**config.mk**
```make
export PLATFORM = asap7
export DESIGN_NAME = ssp_sequencer_flat
export DESIGN_NICKNAME = d
export VERILOG_FILES = /design/src/rtl/ssp_pkg.sv /design/src/rtl/ssp_sequencer_if.sv /design/src/rtl/ssp_wait_timer.sv /design/src/rtl/ssp_sequencer.sv /design/src/flat_wrapper.sv
export SDC_FILE = /design/constraint.sdc
export NUM_CORES = 1
export LEC_CHECK = 0
export BUFFER_PORTS_ARGS = -buffer_cell BUFx2_ASAP7_75t_R
export CAP_MARGIN = 20
export CORE_ASPECT_RATIO = 1.5
export CORE_MARGIN = 2
export CORE_UTILIZATION = 41
export CORNER = WC
export CTS_CLUSTER_SIZE = 14
export DETAILED_ROUTE_END_ITERATION = 10
export PLACE_DENSITY = 0.72
export SETUP_SLACK_MARGIN = 10.0
export SYNTH_ARGS = -nofsm -noshare
export SYNTH_HDL_FRONTEND = slang
export SYNTH_SLANG_ARGS = --single-unit
```
**constraint.sdc**
```tcl
# times in ps, capacitances in fF
create_clock -name clk -period 750 [get_ports clk]
set_clock_uncertainty 5 [all_clocks]
set_input_delay 37.5 -clock clk [delete_from_list [all_inputs] [get_ports clk]]
set_output_delay 37.5 -clock clk [all_outputs]
set_load 2 [all_outputs]
```
**src/rtl/ssp_pkg.sv**
```systemverilog
// ssp_pkg: constants shared by the SSP sequencer block.
// Contents: opcode values, alu_op select encodings, the FSM state encoding,
// the default memory-wait limit, and small opcode-classification helpers.
package ssp_pkg;

    localparam int WAIT_MAX_DEFAULT = 15;
    localparam int WAIT_W           = 4;

    // Opcodes carried in instr[15:12]; 4'h8..4'hE are illegal.
    localparam logic [3:0] OP_NOP  = 4'h0;
    localparam logic [3:0] OP_ADD  = 4'h1;
    localparam logic [3:0] OP_SUB  = 4'h2;
    localparam logic [3:0] OP_AND  = 4'h3;
    localparam logic [3:0] OP_OR   = 4'h4;
    localparam logic [3:0] OP_LD   = 4'h5;
    localparam logic [3:0] OP_ST   = 4'h6;
    localparam logic [3:0] OP_JMP  = 4'h7;
    localparam logic [3:0] OP_HALT = 4'hF;

    // ALU selects; ALU_ADD doubles as the address add for LD/ST/JMP.
    localparam logic [2:0] ALU_ADD = 3'd0;
    localparam logic [2:0] ALU_SUB = 3'd1;
    localparam logic [2:0] ALU_AND = 3'd2;
    localparam logic [2:0] ALU_OR  = 3'd3;

    typedef enum logic [2:0] {
        ST_IDLE   = 3'd0,
        ST_FETCH  = 3'd1,
        ST_DECODE = 3'd2,
        ST_EXEC   = 3'd3,
        ST_MEM    = 3'd4,
        ST_WB     = 3'd5,
        ST_HALT   = 3'd6,
        ST_ERR    = 3'd7
    } state_t;

    function automatic logic op_illegal(input logic [3:0] op);
        return (op >= 4'h8) && (op <= 4'hE);
    endfunction

    function automatic logic [2:0] alu_sel(input logic [3:0] op);
        case (op)
            OP_ADD:  return ALU_ADD;
            OP_SUB:  return ALU_SUB;
            OP_AND:  return ALU_AND;
            OP_OR:   return ALU_OR;
            default: return ALU_ADD;
        endcase
    endfunction

    // Instructions that produce a register-file result in WB.
    function automatic logic op_writes_rf(input logic [3:0] op);
        return (op == OP_ADD) || (op == OP_SUB) || (op == OP_AND) ||
               (op == OP_OR)  || (op == OP_LD);
    endfunction

    // Instructions that load the ALU result register in EXEC.
    function automatic logic op_uses_alu(input logic [3:0] op);
        return !((op == OP_NOP) || (op == OP_JMP) || (op == OP_HALT));
    endfunction

endpackage

```
**src/rtl/ssp_sequencer_if.sv**
```systemverilog
// ssp_sequencer_if: bundle between the sequencer and its environment.
// Inputs to the sequencer: start, instr, mem_ack.
// Outputs from the sequencer: datapath enables (pc/ir/a/b/alu/rf _we),
// mem_req/mem_we, rf_waddr, alu_op, busy/halted/error and the debug state.
// Handshake: mem_req is held high until a cycle with mem_ack=1 completes the
// access; mem_ack seen while mem_req=0 has no effect. start is a one-cycle
// pulse honoured only in IDLE.
interface ssp_sequencer_if;
    import ssp_pkg::*;

    logic        start;
    logic [15:0] instr;
    logic        mem_ack;

    logic        pc_we;
    logic        ir_we;
    logic        a_we;
    logic        b_we;
    logic        alu_we;
    logic        rf_we;
    logic        mem_req;
    logic        mem_we;
    logic [3:0]  rf_waddr;
    logic [2:0]  alu_op;
    logic        busy;
    logic        halted;
    logic        error;
    state_t      state;

    modport slave (
        input  start, instr, mem_ack,
        output pc_we, ir_we, a_we, b_we, alu_we, rf_we,
               mem_req, mem_we, rf_waddr, alu_op,
               busy, halted, error, state
    );

    modport master (
        output start, instr, mem_ack,
        input  pc_we, ir_we, a_we, b_we, alu_we, rf_we,
               mem_req, mem_we, rf_waddr, alu_op,
               busy, halted, error, state
    );

endinterface

```
**src/rtl/ssp_wait_timer.sv**
```systemverilog
// ssp_wait_timer: memory-wait counter with timeout compare.
// Ports: clk, rst (sync, active-high); clr restarts the count when the FSM
// enters a memory-wait state; stall marks a cycle with mem_req=1 and
// mem_ack=0; timeout is high on the stall cycle that brings the count to
// WAIT_MAX, so the FSM leaves for ERR after exactly WAIT_MAX stall cycles.
module ssp_wait_timer
    import ssp_pkg::*;
#(
    parameter int WAIT_MAX = WAIT_MAX_DEFAULT
)
(
    input  logic clk,
    input  logic rst,
    input  logic clr,
    input  logic stall,
    output logic timeout
);

    localparam logic [WAIT_W-1:0] LAST_BEFORE_MAX = WAIT_W'(WAIT_MAX - 1);

    logic [WAIT_W-1:0] count;

    always_ff @(posedge clk) begin
        if (rst) begin
            count <= '0;
        end else if (clr) begin
            count <= '0;
        end else if (stall) begin
            count <= count + 1'b1;
        end
    end

    // A cycle with mem_ack is never a stall, so an ack on the limit cycle wins.
    assign timeout = stall && (count == LAST_BEFORE_MAX);

endmodule

```
**src/rtl/ssp_sequencer.sv**
```systemverilog
// ssp_sequencer: multi-cycle instruction sequencer driving datapath enables.
// Ports: clk, rst (sync, active-high), bus (ssp_sequencer_if.slave) carrying
// start/instr/mem_ack in and enables, memory request, rf_waddr, alu_op,
// status flags and the debug state out.
// Flow: IDLE -> FETCH -> DECODE -> EXEC -> [MEM] -> WB -> FETCH, with HALT
// and ERR as terminal states left only through rst.
module ssp_sequencer
    import ssp_pkg::*;
#(
    parameter int WAIT_MAX = WAIT_MAX_DEFAULT
)
(
    input  logic              clk,
    input  logic              rst,
    ssp_sequencer_if.slave    bus
);

    state_t     state;
    state_t     state_next;
    logic [3:0] opcode;
    logic [3:0] dest;
    logic       unused_instr_bits;

    logic       pc_we, ir_we, a_we, b_we, alu_we, rf_we;
    logic       mem_req, mem_we;
    logic [3:0] rf_waddr;
    logic [2:0] alu_op;
    logic       busy, halted, error;

    logic       wait_enter;
    logic       stall;
    logic       timeout;

    assign opcode            = bus.instr[15:12];
    assign dest              = bus.instr[11:8];
    assign unused_instr_bits = ^bus.instr[7:0];

    // The counter restarts on every entry into a memory-wait state.
    assign wait_enter = (state_next != state) &&
                        ((state_next == ST_FETCH) || (state_next == ST_MEM));
    assign stall      = mem_req && !bus.mem_ack;

    ssp_wait_timer #(.WAIT_MAX(WAIT_MAX)) u_wait_timer (
        .clk     (clk),
        .rst     (rst),
        .clr     (wait_enter),
        .stall   (stall),
        .timeout (timeout)
    );

    always_ff @(posedge clk) begin
        if (rst) begin
            state <= ST_IDLE;
        end else begin
            state <= state_next;
        end
    end

    always_comb begin
        state_next = state;
        case (state)
            ST_IDLE: begin
                if (bus.start) state_next = ST_FETCH;
            end
            ST_FETCH: begin
                if (bus.mem_ack)   state_next = ST_DECODE;
                else if (timeout)  state_next = ST_ERR;
            end
            ST_DECODE: begin
                state_next = op_illegal(opcode) ? ST_ERR : ST_EXEC;
            end
            ST_EXEC: begin
                if ((opcode == OP_LD) || (opcode == OP_ST)) state_next = ST_MEM;
                else if (opcode == OP_HALT)                 state_next = ST_HALT;
                else                                        state_next = ST_WB;
            end
            ST_MEM: begin
                if (bus.mem_ack)   state_next = ST_WB;
                else if (timeout)  state_next = ST_ERR;
            end
            ST_WB:   state_next = ST_FETCH;
            ST_HALT: state_next = ST_HALT;
            ST_ERR:  state_next = ST_ERR;
            default: state_next = ST_IDLE;
        endcase
    end

    // Each state owns at most one enable group, so the groups never overlap.
    always_comb begin
        pc_we    = 1'b0;
        ir_we    = 1'b0;
        a_we     = 1'b0;
        b_we     = 1'b0;
        alu_we   = 1'b0;
        rf_we    = 1'b0;
        mem_req  = 1'b0;
        mem_we   = 1'b0;
        rf_waddr = 4'd0;
        busy     = 1'b0;
        halted   = 1'b0;
        error    = 1'b0;
        alu_op   = alu_sel(opcode);
        case (state)
            ST_FETCH: begin
                busy    = 1'b1;
                mem_req = 1'b1;
                ir_we   = bus.mem_ack;
            end
            ST_DECODE: begin
                busy = 1'b1;
                a_we = !op_illegal(opcode);
                b_we = !op_illegal(opcode);
            end
            ST_EXEC: begin
                busy   = 1'b1;
                alu_we = op_uses_alu(opcode);
            end
            ST_MEM: begin
                busy    = 1'b1;
                mem_req = 1'b1;
                mem_we  = (opcode == OP_ST);
            end
            ST_WB: begin
                busy     = 1'b1;
                pc_we    = 1'b1;
                rf_we    = op_writes_rf(opcode);
                rf_waddr = op_writes_rf(opcode) ? dest : 4'd0;
            end
            ST_HALT: halted = 1'b1;
            ST_ERR:  error  = 1'b1;
            default: ;
        endcase
    end

    assign bus.pc_we    = pc_we;
    assign bus.ir_we    = ir_we;
    assign bus.a_we     = a_we;
    assign bus.b_we     = b_we;
    assign bus.alu_we   = alu_we;
    assign bus.rf_we    = rf_we;
    assign bus.mem_req  = mem_req;
    assign bus.mem_we   = mem_we;
    assign bus.rf_waddr = rf_waddr;
    assign bus.alu_op   = alu_op;
    assign bus.busy     = busy;
    assign bus.halted   = halted;
    assign bus.error    = error;
    assign bus.state    = state;

endmodule

```
**src/flat_wrapper.sv**
```systemverilog
// flat-port wrapper written by rule: the top's interface ports become plain ports
module ssp_sequencer_flat import ssp_pkg::*;
#(
    parameter int WAIT_MAX = WAIT_MAX_DEFAULT
)
  (clk, rst, bus_start, bus_instr, bus_mem_ack, bus_pc_we, bus_ir_we, bus_a_we, bus_b_we, bus_alu_we, bus_rf_we, bus_mem_req, bus_mem_we, bus_rf_waddr, bus_alu_op, bus_busy, bus_halted, bus_error, bus_state);
  ssp_sequencer_if bus_i ();
  input  logic clk;
  input  logic rst;
  input wire logic [$bits(bus_i.start)-1:0] bus_start;
  input wire logic [$bits(bus_i.instr)-1:0] bus_instr;
  input wire logic [$bits(bus_i.mem_ack)-1:0] bus_mem_ack;
  output wire logic [$bits(bus_i.pc_we)-1:0] bus_pc_we;
  output wire logic [$bits(bus_i.ir_we)-1:0] bus_ir_we;
  output wire logic [$bits(bus_i.a_we)-1:0] bus_a_we;
  output wire logic [$bits(bus_i.b_we)-1:0] bus_b_we;
  output wire logic [$bits(bus_i.alu_we)-1:0] bus_alu_we;
  output wire logic [$bits(bus_i.rf_we)-1:0] bus_rf_we;
  output wire logic [$bits(bus_i.mem_req)-1:0] bus_mem_req;
  output wire logic [$bits(bus_i.mem_we)-1:0] bus_mem_we;
  output wire logic [$bits(bus_i.rf_waddr)-1:0] bus_rf_waddr;
  output wire logic [$bits(bus_i.alu_op)-1:0] bus_alu_op;
  output wire logic [$bits(bus_i.busy)-1:0] bus_busy;
  output wire logic [$bits(bus_i.halted)-1:0] bus_halted;
  output wire logic [$bits(bus_i.error)-1:0] bus_error;
  output wire logic [$bits(bus_i.state)-1:0] bus_state;
  assign bus_i.start = bus_start;
  assign bus_i.instr = bus_instr;
  assign bus_i.mem_ack = bus_mem_ack;
  assign bus_pc_we = bus_i.pc_we;
  assign bus_ir_we = bus_i.ir_we;
  assign bus_a_we = bus_i.a_we;
  assign bus_b_we = bus_i.b_we;
  assign bus_alu_we = bus_i.alu_we;
  assign bus_rf_we = bus_i.rf_we;
  assign bus_mem_req = bus_i.mem_req;
  assign bus_mem_we = bus_i.mem_we;
  assign bus_rf_waddr = bus_i.rf_waddr;
  assign bus_alu_op = bus_i.alu_op;
  assign bus_busy = bus_i.busy;
  assign bus_halted = bus_i.halted;
  assign bus_error = bus_i.error;
  assign bus_state = bus_i.state;
  ssp_sequencer #(.WAIT_MAX(WAIT_MAX)) u_core (.clk(clk), .rst(rst), .bus(bus_i));
endmodule
```
==> load_flow_metrics.sql, run 1 <==
INSERT INTO impl_metrics (metric_group, metric, value, unit) VALUES
('final_layout', 'finish.instance_area', '13.76', 'um2'),
('clock_tree', 'clk_pin_slew', '23', 'ps'),
('yosys', 'synth-seq-area-share', '18.57', '%'),
('final_layout', 'final_core_utilization', '55.73', '%'),
('floorplanning', 'row_count', '22', ''),
('routing', 'via_count', '903', ''),
('sta', 'finalHoldViolations', '0', ''),
('final_layout', 'synthToLayoutAreaGrowth', '25.20', '%'),
('clock_tree', 'cts_made_buffers', '3', ''),
('routing', 'route.antenna.remaining_nets', '0', ''),
('floorplanning', 'initial_standard_cell_utilization_of_the_core', '44.51', '%'),
('placement', 'hpwl', '219.2', 'um'),
('global_route', 'grtUsageTotal', '3.656', '%'),
('sta', 'layout_setup_ws', '294.3', 'ps'),
('final_layout', 'final.fill_count', '147', ''),
('placement', 'area_post_placement', '13.47', 'um2'),
('sta', 'relSlewSlack', '45.62', '%'),
('worst_setup_path', 'cp-start-kind', 'flop', ''),
('clock_tree', 'cts_tree', 'built', ''),
('clock_tree', 'clockBufferDepth', '2', ''),
('sta', 'setup_total_negative_slack', '0', 'ps'),
('worst_setup_path', 'critPathMostFrequentCell', 'AND3x1', ''),
('floorplanning', 'core', '24.70', 'um2'),
('yosys', 'mean_cell_area_of_the_mapped_netlist', '0.1182', 'um2'),
('power', 'power_density', '2519', 'nW/um2'),
('placement', 'place.port_buffers', '31', ''),
('clock_tree', 'htree_levels', '1', ''),
('sta', 'rsz0062_at_grt', 'false', ''),
('clock_tree', 'cts.sinks', '7', ''),
('final_layout', 'finish.net_count', '141', ''),
('yosys', 'yosys_most_used_dff', 'DFFHQNx1', ''),
('floorplanning', 'chipWidth', '8.227', 'um'),
('sta', 'fmax', '2195', 'MHz'),
('yosys', 'synth-seq-cells', '7', ''),
('placement', 'gp_congestion', '0.5399', ''),
('clock_tree', 'cts-root-buf', 'BUFx2', ''),
('floorplanning', 'top_level_ports', '41', ''),
('yosys', 'ys_warn_count', '1', ''),
('routing', 'detail_route.iter0.violations', '11', ''),
('worst_setup_path', 'timing.critical_path.required', '708', 'ps'),
('clock_tree', 'ctsHoldBuffers', '0', ''),
('floorplanning', 'die_height', '10.34', 'um'),
('worst_setup_path', 'critical_path.max_fanout', '14', ''),
('routing', 'vias_per_cell', '5.506', ''),
('worst_setup_path', 'cp_cell_sequence', 'INVx3 -> AND3x1 -> AND3x1 -> AND2x2 -> BUFx2', ''),
('worst_setup_path', 'cp.arrival', '413', 'ps'),
('global_route', 'grt_max_degree', '15', ''),
('placement', 'pre_cts_ws', '309.2', 'ps'),
('yosys', 'synth_area', '10.99', 'um2'),
('routing', 'drt_wl_total', '250', 'um'),
('worst_setup_path', 'setup.worst_path.end_class', 'primary output', ''),
('power', 'vdd_ir_drop_max', '908.7', 'uV'),
('global_route', 'grt_overflow_total', '0', ''),
('worst_setup_path', 'critical_path.slowest_cell', 'DFFHQNx1', ''),
('routing', 'wire_per_inst', '1.524', 'um'),
('clock_tree', 'post-cts-setup-buffers', '0', ''),
('sta', 'fin_crit_sh', '60.76', '%'),
('clock_tree', 'clock_latency_on_the_worst_skew_pair', '54', 'ps'),
('routing', 'detailedRoute.firstPassIterationCount', '2', ''),
('global_route', 'grt_pass1_wl', '418', 'um'),
('yosys', 'syn_inst', '93', ''),
('yosys', 'netlist-cell-type-count', '37', ''),
('floorplanning', 'die_area', '85.08', 'um2'),
('yosys', 'syn-num-nets', '113', ''),
('sta', 'slew_viol_final', '0', ''),
('global_route', 'vias_in_the_first_global_route', '917', ''),
('sta', 'layout_min_cycle_time', '455.7', 'ps'),
('final_layout', 'antenna_diodes', '0', ''),
('clock_tree', 'cts.repair.resized', '0', ''),
('hold_path', 'holdCritPathClass', 'input pin to flop', ''),
('run', 'timing.max_cap.violations', '0', ''),
('final_layout', 'final_layout_size_suffix_gt1_share', '54.17', '%'),
('worst_setup_path', 'largest_stage_delay_worst_path', '142', 'ps'),
('worst_setup_path', 'critical_path_class', 'flop to primary output', ''),
('yosys', 'asyncSetResetFlopFracSynth', '0', '%'),
('sta', 'finalSetupViolCount', '0', ''),
('routing', 'remaining_drc_errors', '0', ''),
('sta', 'worst-slew-pin-transition', '174.0', 'ps'),
('sta', 'finalHoldWorstSlack', '3.124', 'ps'),
('run_status', 'outcome', 'finished clean', ''),
('power', 'total_leakage_power', '183.7', 'nW');
-- cells in the final DEF (no fill, tap or decap), types with 2 or more instances in the layout --
cell type  count
NOR2x1         7
AND3x1         7
AND2x4         2
AND3x2         2
OR4x1          3
OR3x1          7
OA21x2         6
AND4x1         2
AND2x2         8
DFFHQNx1       7
NAND2x1        3
XOR2x2         3
OAI21x1        2
INVx1          8
BUFx2         35
-- state kept, by name, summed over array words and instances, names as in the netlist --
register	flops
u_core.u_wait_timer.count	4
u_core.bus.state	3
-- final timing paths --
path                            slack (ps)                            to                          from  depth (start not counted)
worst max-delay path                   294               bus_rf_waddr[0]           u_core.bus.state[0]                          5
worst min-delay path                     3           u_core.bus.state[2]                           rst                          2
worst max register to register         308  u_core.u_wait_timer.count[3]           u_core.bus.state[2]                          6
worst min register to register         101  u_core.u_wait_timer.count[1]  u_core.u_wait_timer.count[1]                          2
-- routing by layer --
layer / routed length [um] / GRT usage, % / vias up
M3: 131 / 7.719 / 56
M6: 0 / 0 / 0
M5: 18 / 1.878 / 0
M2: 72 / 5.732 / 459
M1: - / - / 367
M4: 27 / 2.469 / 21
M7: 0 / 0 / -
-- cell families (layout without fill, tap and decap cells) --
kind of cell              Yosys count  count (layout)  synth area share [%]
other                               1               1                0.3979
buffers and inverters              19              46                 14.85
and+or+nand+nor                    45              45                 40.45
xor gates and xnor gates            5               5                 7.427
DFF                                 7               7                 18.57
AOI/OAI and AO/OA                  16              16                 18.30
-- cells in the mapped netlist (2+ instances only) --
| library cell | n | share of area, % |
|---|---|---|
| AND2x2 | 8 | 6.4 |
| AND2x4 | 2 | 2.7 |
| AND3x1 | 7 | 5.6 |
| AND3x2 | 2 | 1.9 |
| AND4x1 | 2 | 1.9 |
| BUFx2 | 3 | 2.0 |
| BUFx6f | 2 | 2.7 |
| DFFHQNx1 | 7 | 19 |
| INVx1 | 8 | 3.2 |
| NAND2x1 | 3 | 2.4 |
| NOR2x1 | 7 | 5.6 |
| OA21x2 | 6 | 5.6 |
| OAI21x1 | 2 | 2.1 |
| OR3x1 | 7 | 5.6 |
| OR4x1 | 3 | 2.8 |
| XOR2x2 | 3 | 4.4 |
-- worst max-delay path, delay by kind of cell (launching register included) --
kind	cells	cell delay [ps]
and+or+nand+nor	3	144
DFF	1	142
buffers and inverters	2	70
-- per-stage QoR --
stage,power [mW],cells
after global routing,0.03609,164
final,0.03467,164
after CTS,0.03494,164
after detailed placement,0.02771,160
after floorplan,0.02533,93
after global placement,0.02754,160
-- layout make-up --
| type | instances | area [um2] | share of cell area (%) |
|---|---|---|---|
| Clock buffer | 4 | 0.2916 | 2.119 |
| Inverter | 11 | 0.5686 | 4.131 |
| Multi-Input combinational cell | 66 | 7.275 | 52.86 |
| Sequential cell | 7 | 2.041 | 14.83 |
| Tap cell | 44 | 1.283 | 9.322 |
| Tie cell | 1 | 0.04374 | 0.3178 |
| Timing Repair Buffer | 31 | 2.260 | 16.42 |
-- where the power goes --
part / total, mW / internal, mW / switching, mW / leakage, nW
Combinational: 0.0155 / 0.00803 / 0.00736 / 162
Clock: 0.00735 / 0.00417 / 0.00318 / 3.77
Sequential: 0.0118 / 0.00989 / 0.00185 / 18.2
Total: 0.0347 / 0.0221 / 0.0124 / 184
Note: power is estimated with default switching activity, not from simulation.
==> run 2: changes to the inputs <==
==> constraint.sdc (replaced) <==
# times in ps, capacitances in fF
create_clock -name clk -period 460 [get_ports clk]
set_clock_uncertainty 5 [all_clocks]
set_input_delay 23 -clock clk [delete_from_list [all_inputs] [get_ports clk]]
set_output_delay 23 -clock clk [all_outputs]
set_load 2 [all_outputs]
==> run 2 against run 1 <==
  * Count of clock-buffer cells in the layout is the same
  * Hold slack gained 7.2 ps
  * First-iteration DRC count shrank 9.1%
  * Cell count grew 2.4%
  * Register-to-register slack lost 260 ps
  * Cell area grew 2.2%
  * Worst setup slack lost 250 ps
  * Combinational power grew 81%
  * Global-route usage is essentially flat
  * Critical endpoint is now bus_rf_waddr[2]
==> load_flow_metrics.sql, run 2 (synthesized netlist as in run 1, its figures left out) <==
INSERT INTO impl_metrics (metric_group, metric, value, unit) VALUES
('run_status', 'outcome', 'finished clean', ''),
('hold_path', 'holdCritPathClass', 'input pin to flop', ''),
('final_layout', 'layout.cells.most_common', 'BUFx2', ''),
('sta', 'finalHoldViolations', '0', ''),
('final_layout', 'top_regs', 'u_core.u_wait_timer.count (4), u_core.bus.state (3)', ''),
('worst_setup_path', 'critical_path.max_fanout', '13', ''),
('worst_setup_path', 'critical_path.slowest_cell', 'DFFHQNx1', ''),
('clock_tree', 'clk_pin_slew', '23', 'ps'),
('clock_tree', 'cts.repair.resized', '0', ''),
('routing', 'remaining_drc_errors', '0', ''),
('worst_setup_path', 'timing.critical_path.required', '432', 'ps'),
('routing', 'via_count', '939', ''),
('placement', 'gp_congestion', '0.5432', ''),
('worst_setup_path', 'setup.worst_path.end_class', 'primary output', ''),
('routing', 'detail_route.iter0.violations', '10', ''),
('floorplanning', 'die_area', '85.08', 'um2'),
('placement', 'hpwl', '223.6', 'um'),
('power', 'power_report.internal_total', '0.03656', 'mW'),
('sta', 'finalSetupViolCount', '0', ''),
('power', 'vdd_ir_drop_max', '1724', 'uV'),
('sta', 'layout_min_cycle_time', '417.8', 'ps'),
('power', 'total_leakage_power', '188.9', 'nW'),
('clock_tree', 'cts_tree', 'built', ''),
('power', 'switching_share', '35.87', '%'),
('sta', 'worst-slew-pin-transition', '96.18', 'ps'),
('routing', 'detailedRoute.firstPassIterationCount', '2', ''),
('floorplanning', 'top_level_ports', '41', ''),
('worst_setup_path', 'cp.arrival', '390', 'ps'),
('worst_setup_path', 'critPathMostFrequentCell', 'AND3x1', ''),
('final_layout', 'synthToLayoutAreaGrowth', '27.99', '%'),
('global_route', 'vias_in_the_first_global_route', '926', ''),
('power', 'power_density', '4073', 'nW/um2'),
('global_route', 'grt_pass1_wl', '416', 'um'),
('sta', 'setup_total_negative_slack', '0', 'ps'),
('clock_tree', 'cts-root-buf', 'BUFx2', ''),
('final_layout', 'flip_flop_count_of_the_largest_register_all_copies_and_words_added', '4', ''),
('power', 'p_switching', '0.02056', 'mW'),
('worst_setup_path', 'cp_cell_sequence', 'BUFx3 -> INVx3 -> AND3x1 -> AND3x1 -> AND2x2 -> BUFx2', ''),
('routing', 'wire_per_inst', '1.542', 'um'),
('final_layout', 'registers.top_by_ff_count', 'u_core.u_wait_timer.count', ''),
('power', 'combinationalPowerShare', '48.8', '%'),
('worst_setup_path', 'setup.reg_to_reg.worst_slack', '52', 'ps'),
('worst_setup_path', 'critical_path.n_buffers_inverters', '3', ''),
('floorplanning', 'core', '24.70', 'um2'),
('sta', 'rsz0062_at_grt', 'false', ''),
('power', 'part_of_the_power_in_the_clock_network', '21.0', '%'),
('worst_setup_path', 'critical_path_class', 'flop to primary output', ''),
('global_route', 'grt_max_degree', '14', ''),
('routing', 'drt_wl_total', '259', 'um'),
('final_layout', 'antenna_diodes', '0', ''),
('routing', 'vias_per_cell', '5.589', ''),
('clock_tree', 'clock_latency_on_the_worst_skew_pair', '55', 'ps'),
('routing', 'wl_m2', '77', 'um'),
('final_layout', 'mostFrequentLayoutCells', 'BUFx2 (38), AND2x2 (8), INVx1 (8)', ''),
('power', 'seq_power_share', '30.2', '%'),
('sta', 'finalHoldWorstSlack', '10.35', 'ps'),
('global_route', 'grtUsageTotal', '3.696', '%'),
('sta', 'relSlewSlack', '69.94', '%'),
('routing', 'wl_m4', '25', 'um'),
('worst_setup_path', 'cp-start-kind', 'flop', ''),
('worst_setup_path', 'gate_family_responsible_for_the_most_delay_along_the_worst_path', 'simple AND/OR/NAND/NOR gates', ''),
('clock_tree', 'clockBufferDepth', '2', ''),
('floorplanning', 'die_height', '10.34', 'um'),
('routing', 'route.antenna.remaining_nets', '0', ''),
('floorplanning', 'chipWidth', '8.227', 'um'),
('floorplanning', 'initial_standard_cell_utilization_of_the_core', '44.51', '%'),
('clock_tree', 'post-cts-setup-buffers', '0', ''),
('clock_tree', 'cts_made_buffers', '3', ''),
('clock_tree', 'cts.sinks', '7', ''),
('placement', 'place.port_buffers', '31', ''),
('sta', 'fin_crit_sh', '90.82', '%'),
('run', 'timing.max_cap.violations', '0', ''),
('global_route', 'grt_overflow_total', '0', ''),
('clock_tree', 'htree_levels', '1', ''),
('final_layout', 'finish.net_count', '145', ''),
('routing', 'm3WireLength', '135', 'um'),
('worst_setup_path', 'largest_stage_delay_worst_path', '87', 'ps'),
('floorplanning', 'row_count', '22', ''),
('sta', 'slew_viol_final', '0', ''),
('final_layout', 'final_layout_size_suffix_gt1_share', '55.65', '%'),
('sta', 'fmax', '2394', 'MHz');
[run 2: changes by cell type in the layout (fill, tap and decap cells not counted)]
cell / delta
BUFx3: +1
BUFx2: +3
[run 2: cell type report]
class / instances / area, um2
tie: 1 / 0.04374
timing repair buffer: 35 / 2.566
multi-input combinational: 66 / 7.275
tap: 44 / 1.283
sequential: 7 / 2.041
inverter: 11 / 0.5686
fill: 163 / 10.63
clock buffer: 4 / 0.2916
[run 2: routing by layer]
layer	track usage [%]	vias to the layer above	share of wire (%)
M3	7.894	52	52
M6	0	0	0
M2	5.683	488	30
M7	0	-	0
M5	2.254	0	8.1
M4	2.130	24	9.7
M1	-	375	-
[run 2: path summary, 6_finish.rpt]
| path | cells after the start | endpoint | from |
|---|---|---|---|
| max | 6 | bus_rf_waddr[2] | u_core.bus.state[0] |
| min | 3 | u_core.bus.state[2] | rst |
| max reg2reg | 6 | u_core.u_wait_timer.count[3] | u_core.bus.state[2] |
| min reg2reg | 2 | u_core.u_wait_timer.count[3] | u_core.u_wait_timer.count[3] |
[run 2: worst reg2reg max path, stage by stage (launching register included)]
cell	delay, ps
DFFHQNx1	113
INVx4	39
OR3x1	33
AO221x1	45
AO32x1	52
AO211x2	58
AND3x2	44
[run 2: timing repair]
action / CTS / global route
endpoints found under the setup margin: 0 / 0
hold endpoints to repair: 2 / 0
hold buffers: 1 / 0
[run 2: metrics by stage]
stage | utilization [%] | cells | setup WS, ps | instance area [um2] | power (mW)
3_5_place_dp | 55.49 | 163 | 54.32 | 13.71 | 0.04570
6_report | 56.97 | 168 | 42.23 | 14.07 | 0.05731
3_3_place_gp | 55.49 | 163 | 57.08 | 13.71 | 0.04542
4_1_cts | 56.97 | 168 | 42.16 | 14.07 | 0.05757
2_1_floorplan | - | 93 | 51.99 | 10.99 | 0.04120
5_1_grt | 56.97 | 168 | 24.34 | 14.07 | 0.05943
[run 2: power by group through the flow]
stage                     sequential, mW  combinational (mW)  clock (mW)
after global routing              0.0174              0.0294      0.0127
after CTS                         0.0173              0.0281      0.0121
final                             0.0173              0.0280      0.0120
after global placement            0.0177              0.0277           0
after floorplan                   0.0179              0.0233           0
after detailed placement          0.0177              0.0280           0
==> run 3: changes to the inputs <==
--- a/config.mk
+++ b/config.mk
@@ -5,6 +5,7 @@
 export SDC_FILE = /design/constraint.sdc
 export NUM_CORES = 1
 export LEC_CHECK = 0
+export ABC_AREA = 1
 export BUFFER_PORTS_ARGS = -buffer_cell BUFx2_ASAP7_75t_R
 export CAP_MARGIN = 20
 export CORE_ASPECT_RATIO = 1.5
@@ -13,8 +14,10 @@
 export CORNER = WC
 export CTS_CLUSTER_SIZE = 14
 export DETAILED_ROUTE_END_ITERATION = 10
-export PLACE_DENSITY = 0.72
+export MAX_ROUTING_LAYER = M5
+export PLACE_DENSITY = 0.7
 export SETUP_SLACK_MARGIN = 10.0
+export SLEW_MARGIN = 30
 export SYNTH_ARGS = -nofsm -noshare
 export SYNTH_HDL_FRONTEND = slang
 export SYNTH_SLANG_ARGS = --single-unit
==> run 3 against run 2 <==
  * Die area rose by 8.5%
  * Cell count grew 15%
  * First-iteration DRC count is 10% lower
  * Critical path type is now flop to flop
  * Synthesized cell count up 25%
  * Global-route usage grew 1.1 points
  * Power grew 10%
==> load_flow_metrics.sql, run 3 <==
INSERT INTO impl_metrics (metric_group, metric, value, unit) VALUES
('run_status', 'outcome', 'finished clean', ''),
('yosys', 'netlist-cell-type-count', '27', ''),
('sta', 'slew_viol_final', '0', ''),
('routing', 'route.antenna.remaining_nets', '0', ''),
('sta', 'fin_crit_sh', '88.97', '%'),
('floorplanning', 'die_height', '10.81', 'um'),
('yosys', 'syn_inst', '116', ''),
('clock_tree', 'cts-root-buf', 'BUFx2', ''),
('final_layout', 'mostFrequentLayoutCells', 'BUFx2 (38), INVx1 (18), NAND2x1 (15)', ''),
('yosys', 'synth-seq-cells', '7', ''),
('global_route', 'grt_max_degree', '8', ''),
('hold_path', 'min_to', 'u_core.bus.state[1]', ''),
('routing', 'via_count', '984', ''),
('global_route', 'grtUsageTotal', '4.832', '%'),
('final_layout', 'layout.cells.most_common', 'BUFx2', ''),
('yosys', 'netlist_top_cells_count', 'INVx1 (18), NAND2x1 (15), NOR2x1 (13), AOI21x1 (10), AND2x2 (8)', ''),
('sta', 'finalHoldViolations', '0', ''),
('final_layout', 'finish.instance_area', '15.83', 'um2'),
('placement', 'hpwl', '246', 'um'),
('floorplanning', 'row_count', '24', ''),
('final_layout', 'final_core_utilization', '54.52', '%'),
('worst_setup_path', 'critical_path.max_fanout', '7', ''),
('yosys', 'synth_area', '12.69', 'um2'),
('routing', 'drt_wl_total', '268', 'um'),
('routing', 'detail_route.iter0.violations', '9', ''),
('floorplanning', 'core', '29.04', 'um2'),
('clock_tree', 'post-cts-setup-buffers', '0', ''),
('final_layout', 'synthToLayoutAreaGrowth', '24.82', '%'),
('floorplanning', 'chipWidth', '8.541', 'um'),
('sta', 'layout_min_cycle_time', '409.2', 'ps'),
('routing', 'wl_m2', '83', 'um'),
('sta', 'setup_total_negative_slack', '0', 'ps'),
('worst_setup_path', 'cp.arrival', '439', 'ps'),
('yosys', 'synthMostInstantiatedCell', 'INVx1', ''),
('floorplanning', 'top_level_ports', '41', ''),
('hold_path', 'whs_path_depth', '3', ''),
('routing', 'detailedRoute.firstPassIterationCount', '2', ''),
('yosys', 'yosys_most_used_dff', 'DFFHQNx1', ''),
('final_layout', 'finish.net_count', '167', ''),
('final_layout', 'top_regs', 'u_core.u_wait_timer.count (4), u_core.bus.state (3)', ''),
('final_layout', 'flip_flop_count_of_the_largest_register_all_copies_and_words_added', '4', ''),
('placement', 'area_post_placement', '15.47', 'um2'),
('clock_tree', 'clk_pin_slew', '22', 'ps'),
('floorplanning', 'die_area', '92.35', 'um2'),
('final_layout', 'registers.top_by_ff_count', 'u_core.u_wait_timer.count', ''),
('final_layout', 'final_layout_size_suffix_gt1_share', '43.15', '%'),
('placement', 'gp_congestion', '0.5530', ''),
('placement', 'pre_cts_ws', '50.96', 'ps'),
('routing', 'vias_per_cell', '5.072', ''),
('global_route', 'grt_overflow_total', '0', ''),
('routing', 'remaining_drc_errors', '0', ''),
('worst_setup_path', 'setup.reg_to_reg.worst_slack', '51', 'ps'),
('worst_setup_path', 'setup.worst_path.end_class', 'flop', ''),
('worst_setup_path', 'ff2ff_path_depth', '6', ''),
('sta', 'relSlewSlack', '52.79', '%'),
('yosys', 'top_post_synthesis_cells_by_area', 'DFFHQNx1 (16%), NAND2x1 (10%), AOI21x1 (9.2%)', ''),
('yosys', 'asyncSetResetFlopFracSynth', '0', '%'),
('clock_tree', 'htree_levels', '1', ''),
('clock_tree', 'cts_made_buffers', '3', ''),
('sta', 'fmax', '2444', 'MHz'),
('sta', 'finalSetupViolCount', '0', ''),
('routing', 'wl_m4', '33', 'um'),
('clock_tree', 'ctsHoldBuffers', '1', ''),
('final_layout', 'antenna_diodes', '0', ''),
('power', 'vdd_ir_drop_max', '1217', 'uV'),
('worst_setup_path', 'timing.critical_path.required', '489', 'ps'),
('worst_setup_path', 'crit-reg2reg-capture', 'u_core.u_wait_timer.count[3]', ''),
('yosys', 'syn-num-nets', '136', ''),
('clock_tree', 'cts.repair.resized', '0', ''),
('routing', 'wire_per_inst', '1.381', 'um'),
('worst_setup_path', 'worst_r2r_startpoint', 'u_core.bus.state[1]', ''),
('worst_setup_path', 'critical_path_class', 'flop to flop', ''),
('yosys', 'synth-seq-area-share', '16.09', '%'),
('placement', 'place.port_buffers', '31', ''),
('sta', 'worst-slew-pin-transition', '151.1', 'ps'),
('global_route', 'grt_pass1_wl', '436', 'um'),
('worst_setup_path', 'cp-start-kind', 'flop', ''),
('floorplanning', 'initial_standard_cell_utilization_of_the_core', '43.68', '%'),
('yosys', 'mean_cell_area_of_the_mapped_netlist', '0.1094', 'um2'),
('clock_tree', 'cts.sinks', '7', ''),
('run', 'timing.max_cap.violations', '0', ''),
('yosys', 'yosysTopAreaCellShare', '16.09', '%'),
('hold_path', 'worstHoldStart', 'rst', ''),
('yosys', 'synth_largest_area_cell', 'DFFHQNx1', ''),
('yosys', 'ys_warn_count', '1', ''),
('routing', 'm3WireLength', '134', 'um'),
('power', 'total_leakage_power', '206.1', 'nW'),
('clock_tree', 'cts_tree', 'built', ''),
('hold_path', 'holdCritPathClass', 'input pin to flop', ''),
('sta', 'layout_setup_ws', '50.75', 'ps'),
('clock_tree', 'clock_latency_on_the_worst_skew_pair', '55', 'ps'),
('sta', 'rsz0062_at_grt', 'false', ''),
('clock_tree', 'clockBufferDepth', '2', ''),
('power', 'power_density', '3982', 'nW/um2'),
('global_route', 'vias_in_the_first_global_route', '1026', '');
## run 3: cell types whose count changed after synthesis, sizes merged, moves of 3 or more
cell and change:
NOR2 +7, OR4 -3, AOI21 +9, INV +9
AND3 -5, NAND2 +13, OR3 -3
## run 3: metrics by stage
stage / std cells / power, mW / hold slack [ps]
floorplan: 116 / 0.04713 / 12.73
finish: 194 / 0.06305 / 7.849
detailed placement: 189 / 0.05171 / 46.61
CTS: 194 / 0.06378 / 5.775
global route: 194 / 0.06599 / 6.488
global placement: 189 / 0.05130 / 45.56
## run 3: report_power, final
part,switching (mW),internal [mW]
clock,0.00524,0.00680
combinational,0.0198,0.0134
sequential,0.00137,0.0163
## run 3: final cells by class
class,instances,area (um2)
inverters,20,1.123
clock buffers,4,0.2916
tie cells,1,0.04374
repair buffers,35,2.566
flip-flops and latches,7,2.041
multi-input cells,79,8.369
well taps,48,1.400
fillers,185,13.21
## run 3: critical path, cell delays in order, from the launching register on
cell,delay [ps]
DFFHQNx1,133
BUFx2,63
OR3x1,57
OAI21x1,34
OR2x2,39
NAND3x1,32
AOI21x1,23
## run 3: per-layer routing
layer  share of wire (%)  GRT usage (%)
M2                    31          6.468
M3                    50          8.004
M4                    12          1.660
M5                   6.0          1.854
M6                     0              -
M7                     0              -
## run 3: worst max-delay path by stage
stage / startpoint / endpoint / slack [ps] / cells after the start
floorplan: u_core.bus.state[0] / u_core.u_wait_timer.count[1] / 110 / 7
global placement: u_core.bus.state[1] / u_core.u_wait_timer.count[3] / 55 / 6
detailed placement: u_core.bus.state[1] / u_core.u_wait_timer.count[3] / 51 / 6
CTS: u_core.bus.state[1] / u_core.u_wait_timer.count[3] / 51 / 6
global route: u_core.bus.state[1] / u_core.u_wait_timer.count[3] / 42 / 6
finish: u_core.bus.state[1] / u_core.u_wait_timer.count[3] / 51 / 6
## run 3: kinds of logic (layout without fill, tap and decap cells)
group | Yosys count | count (layout) | share of synthesized area (%)
flops | 7 | 7 | 16.09
simple gates | 52 | 52 | 40.69
xor+xnor | 4 | 4 | 5.057
compound gates | 23 | 23 | 20.23
other cells | 1 | 1 | 0.3448
buf+inv | 29 | 59 | 17.59
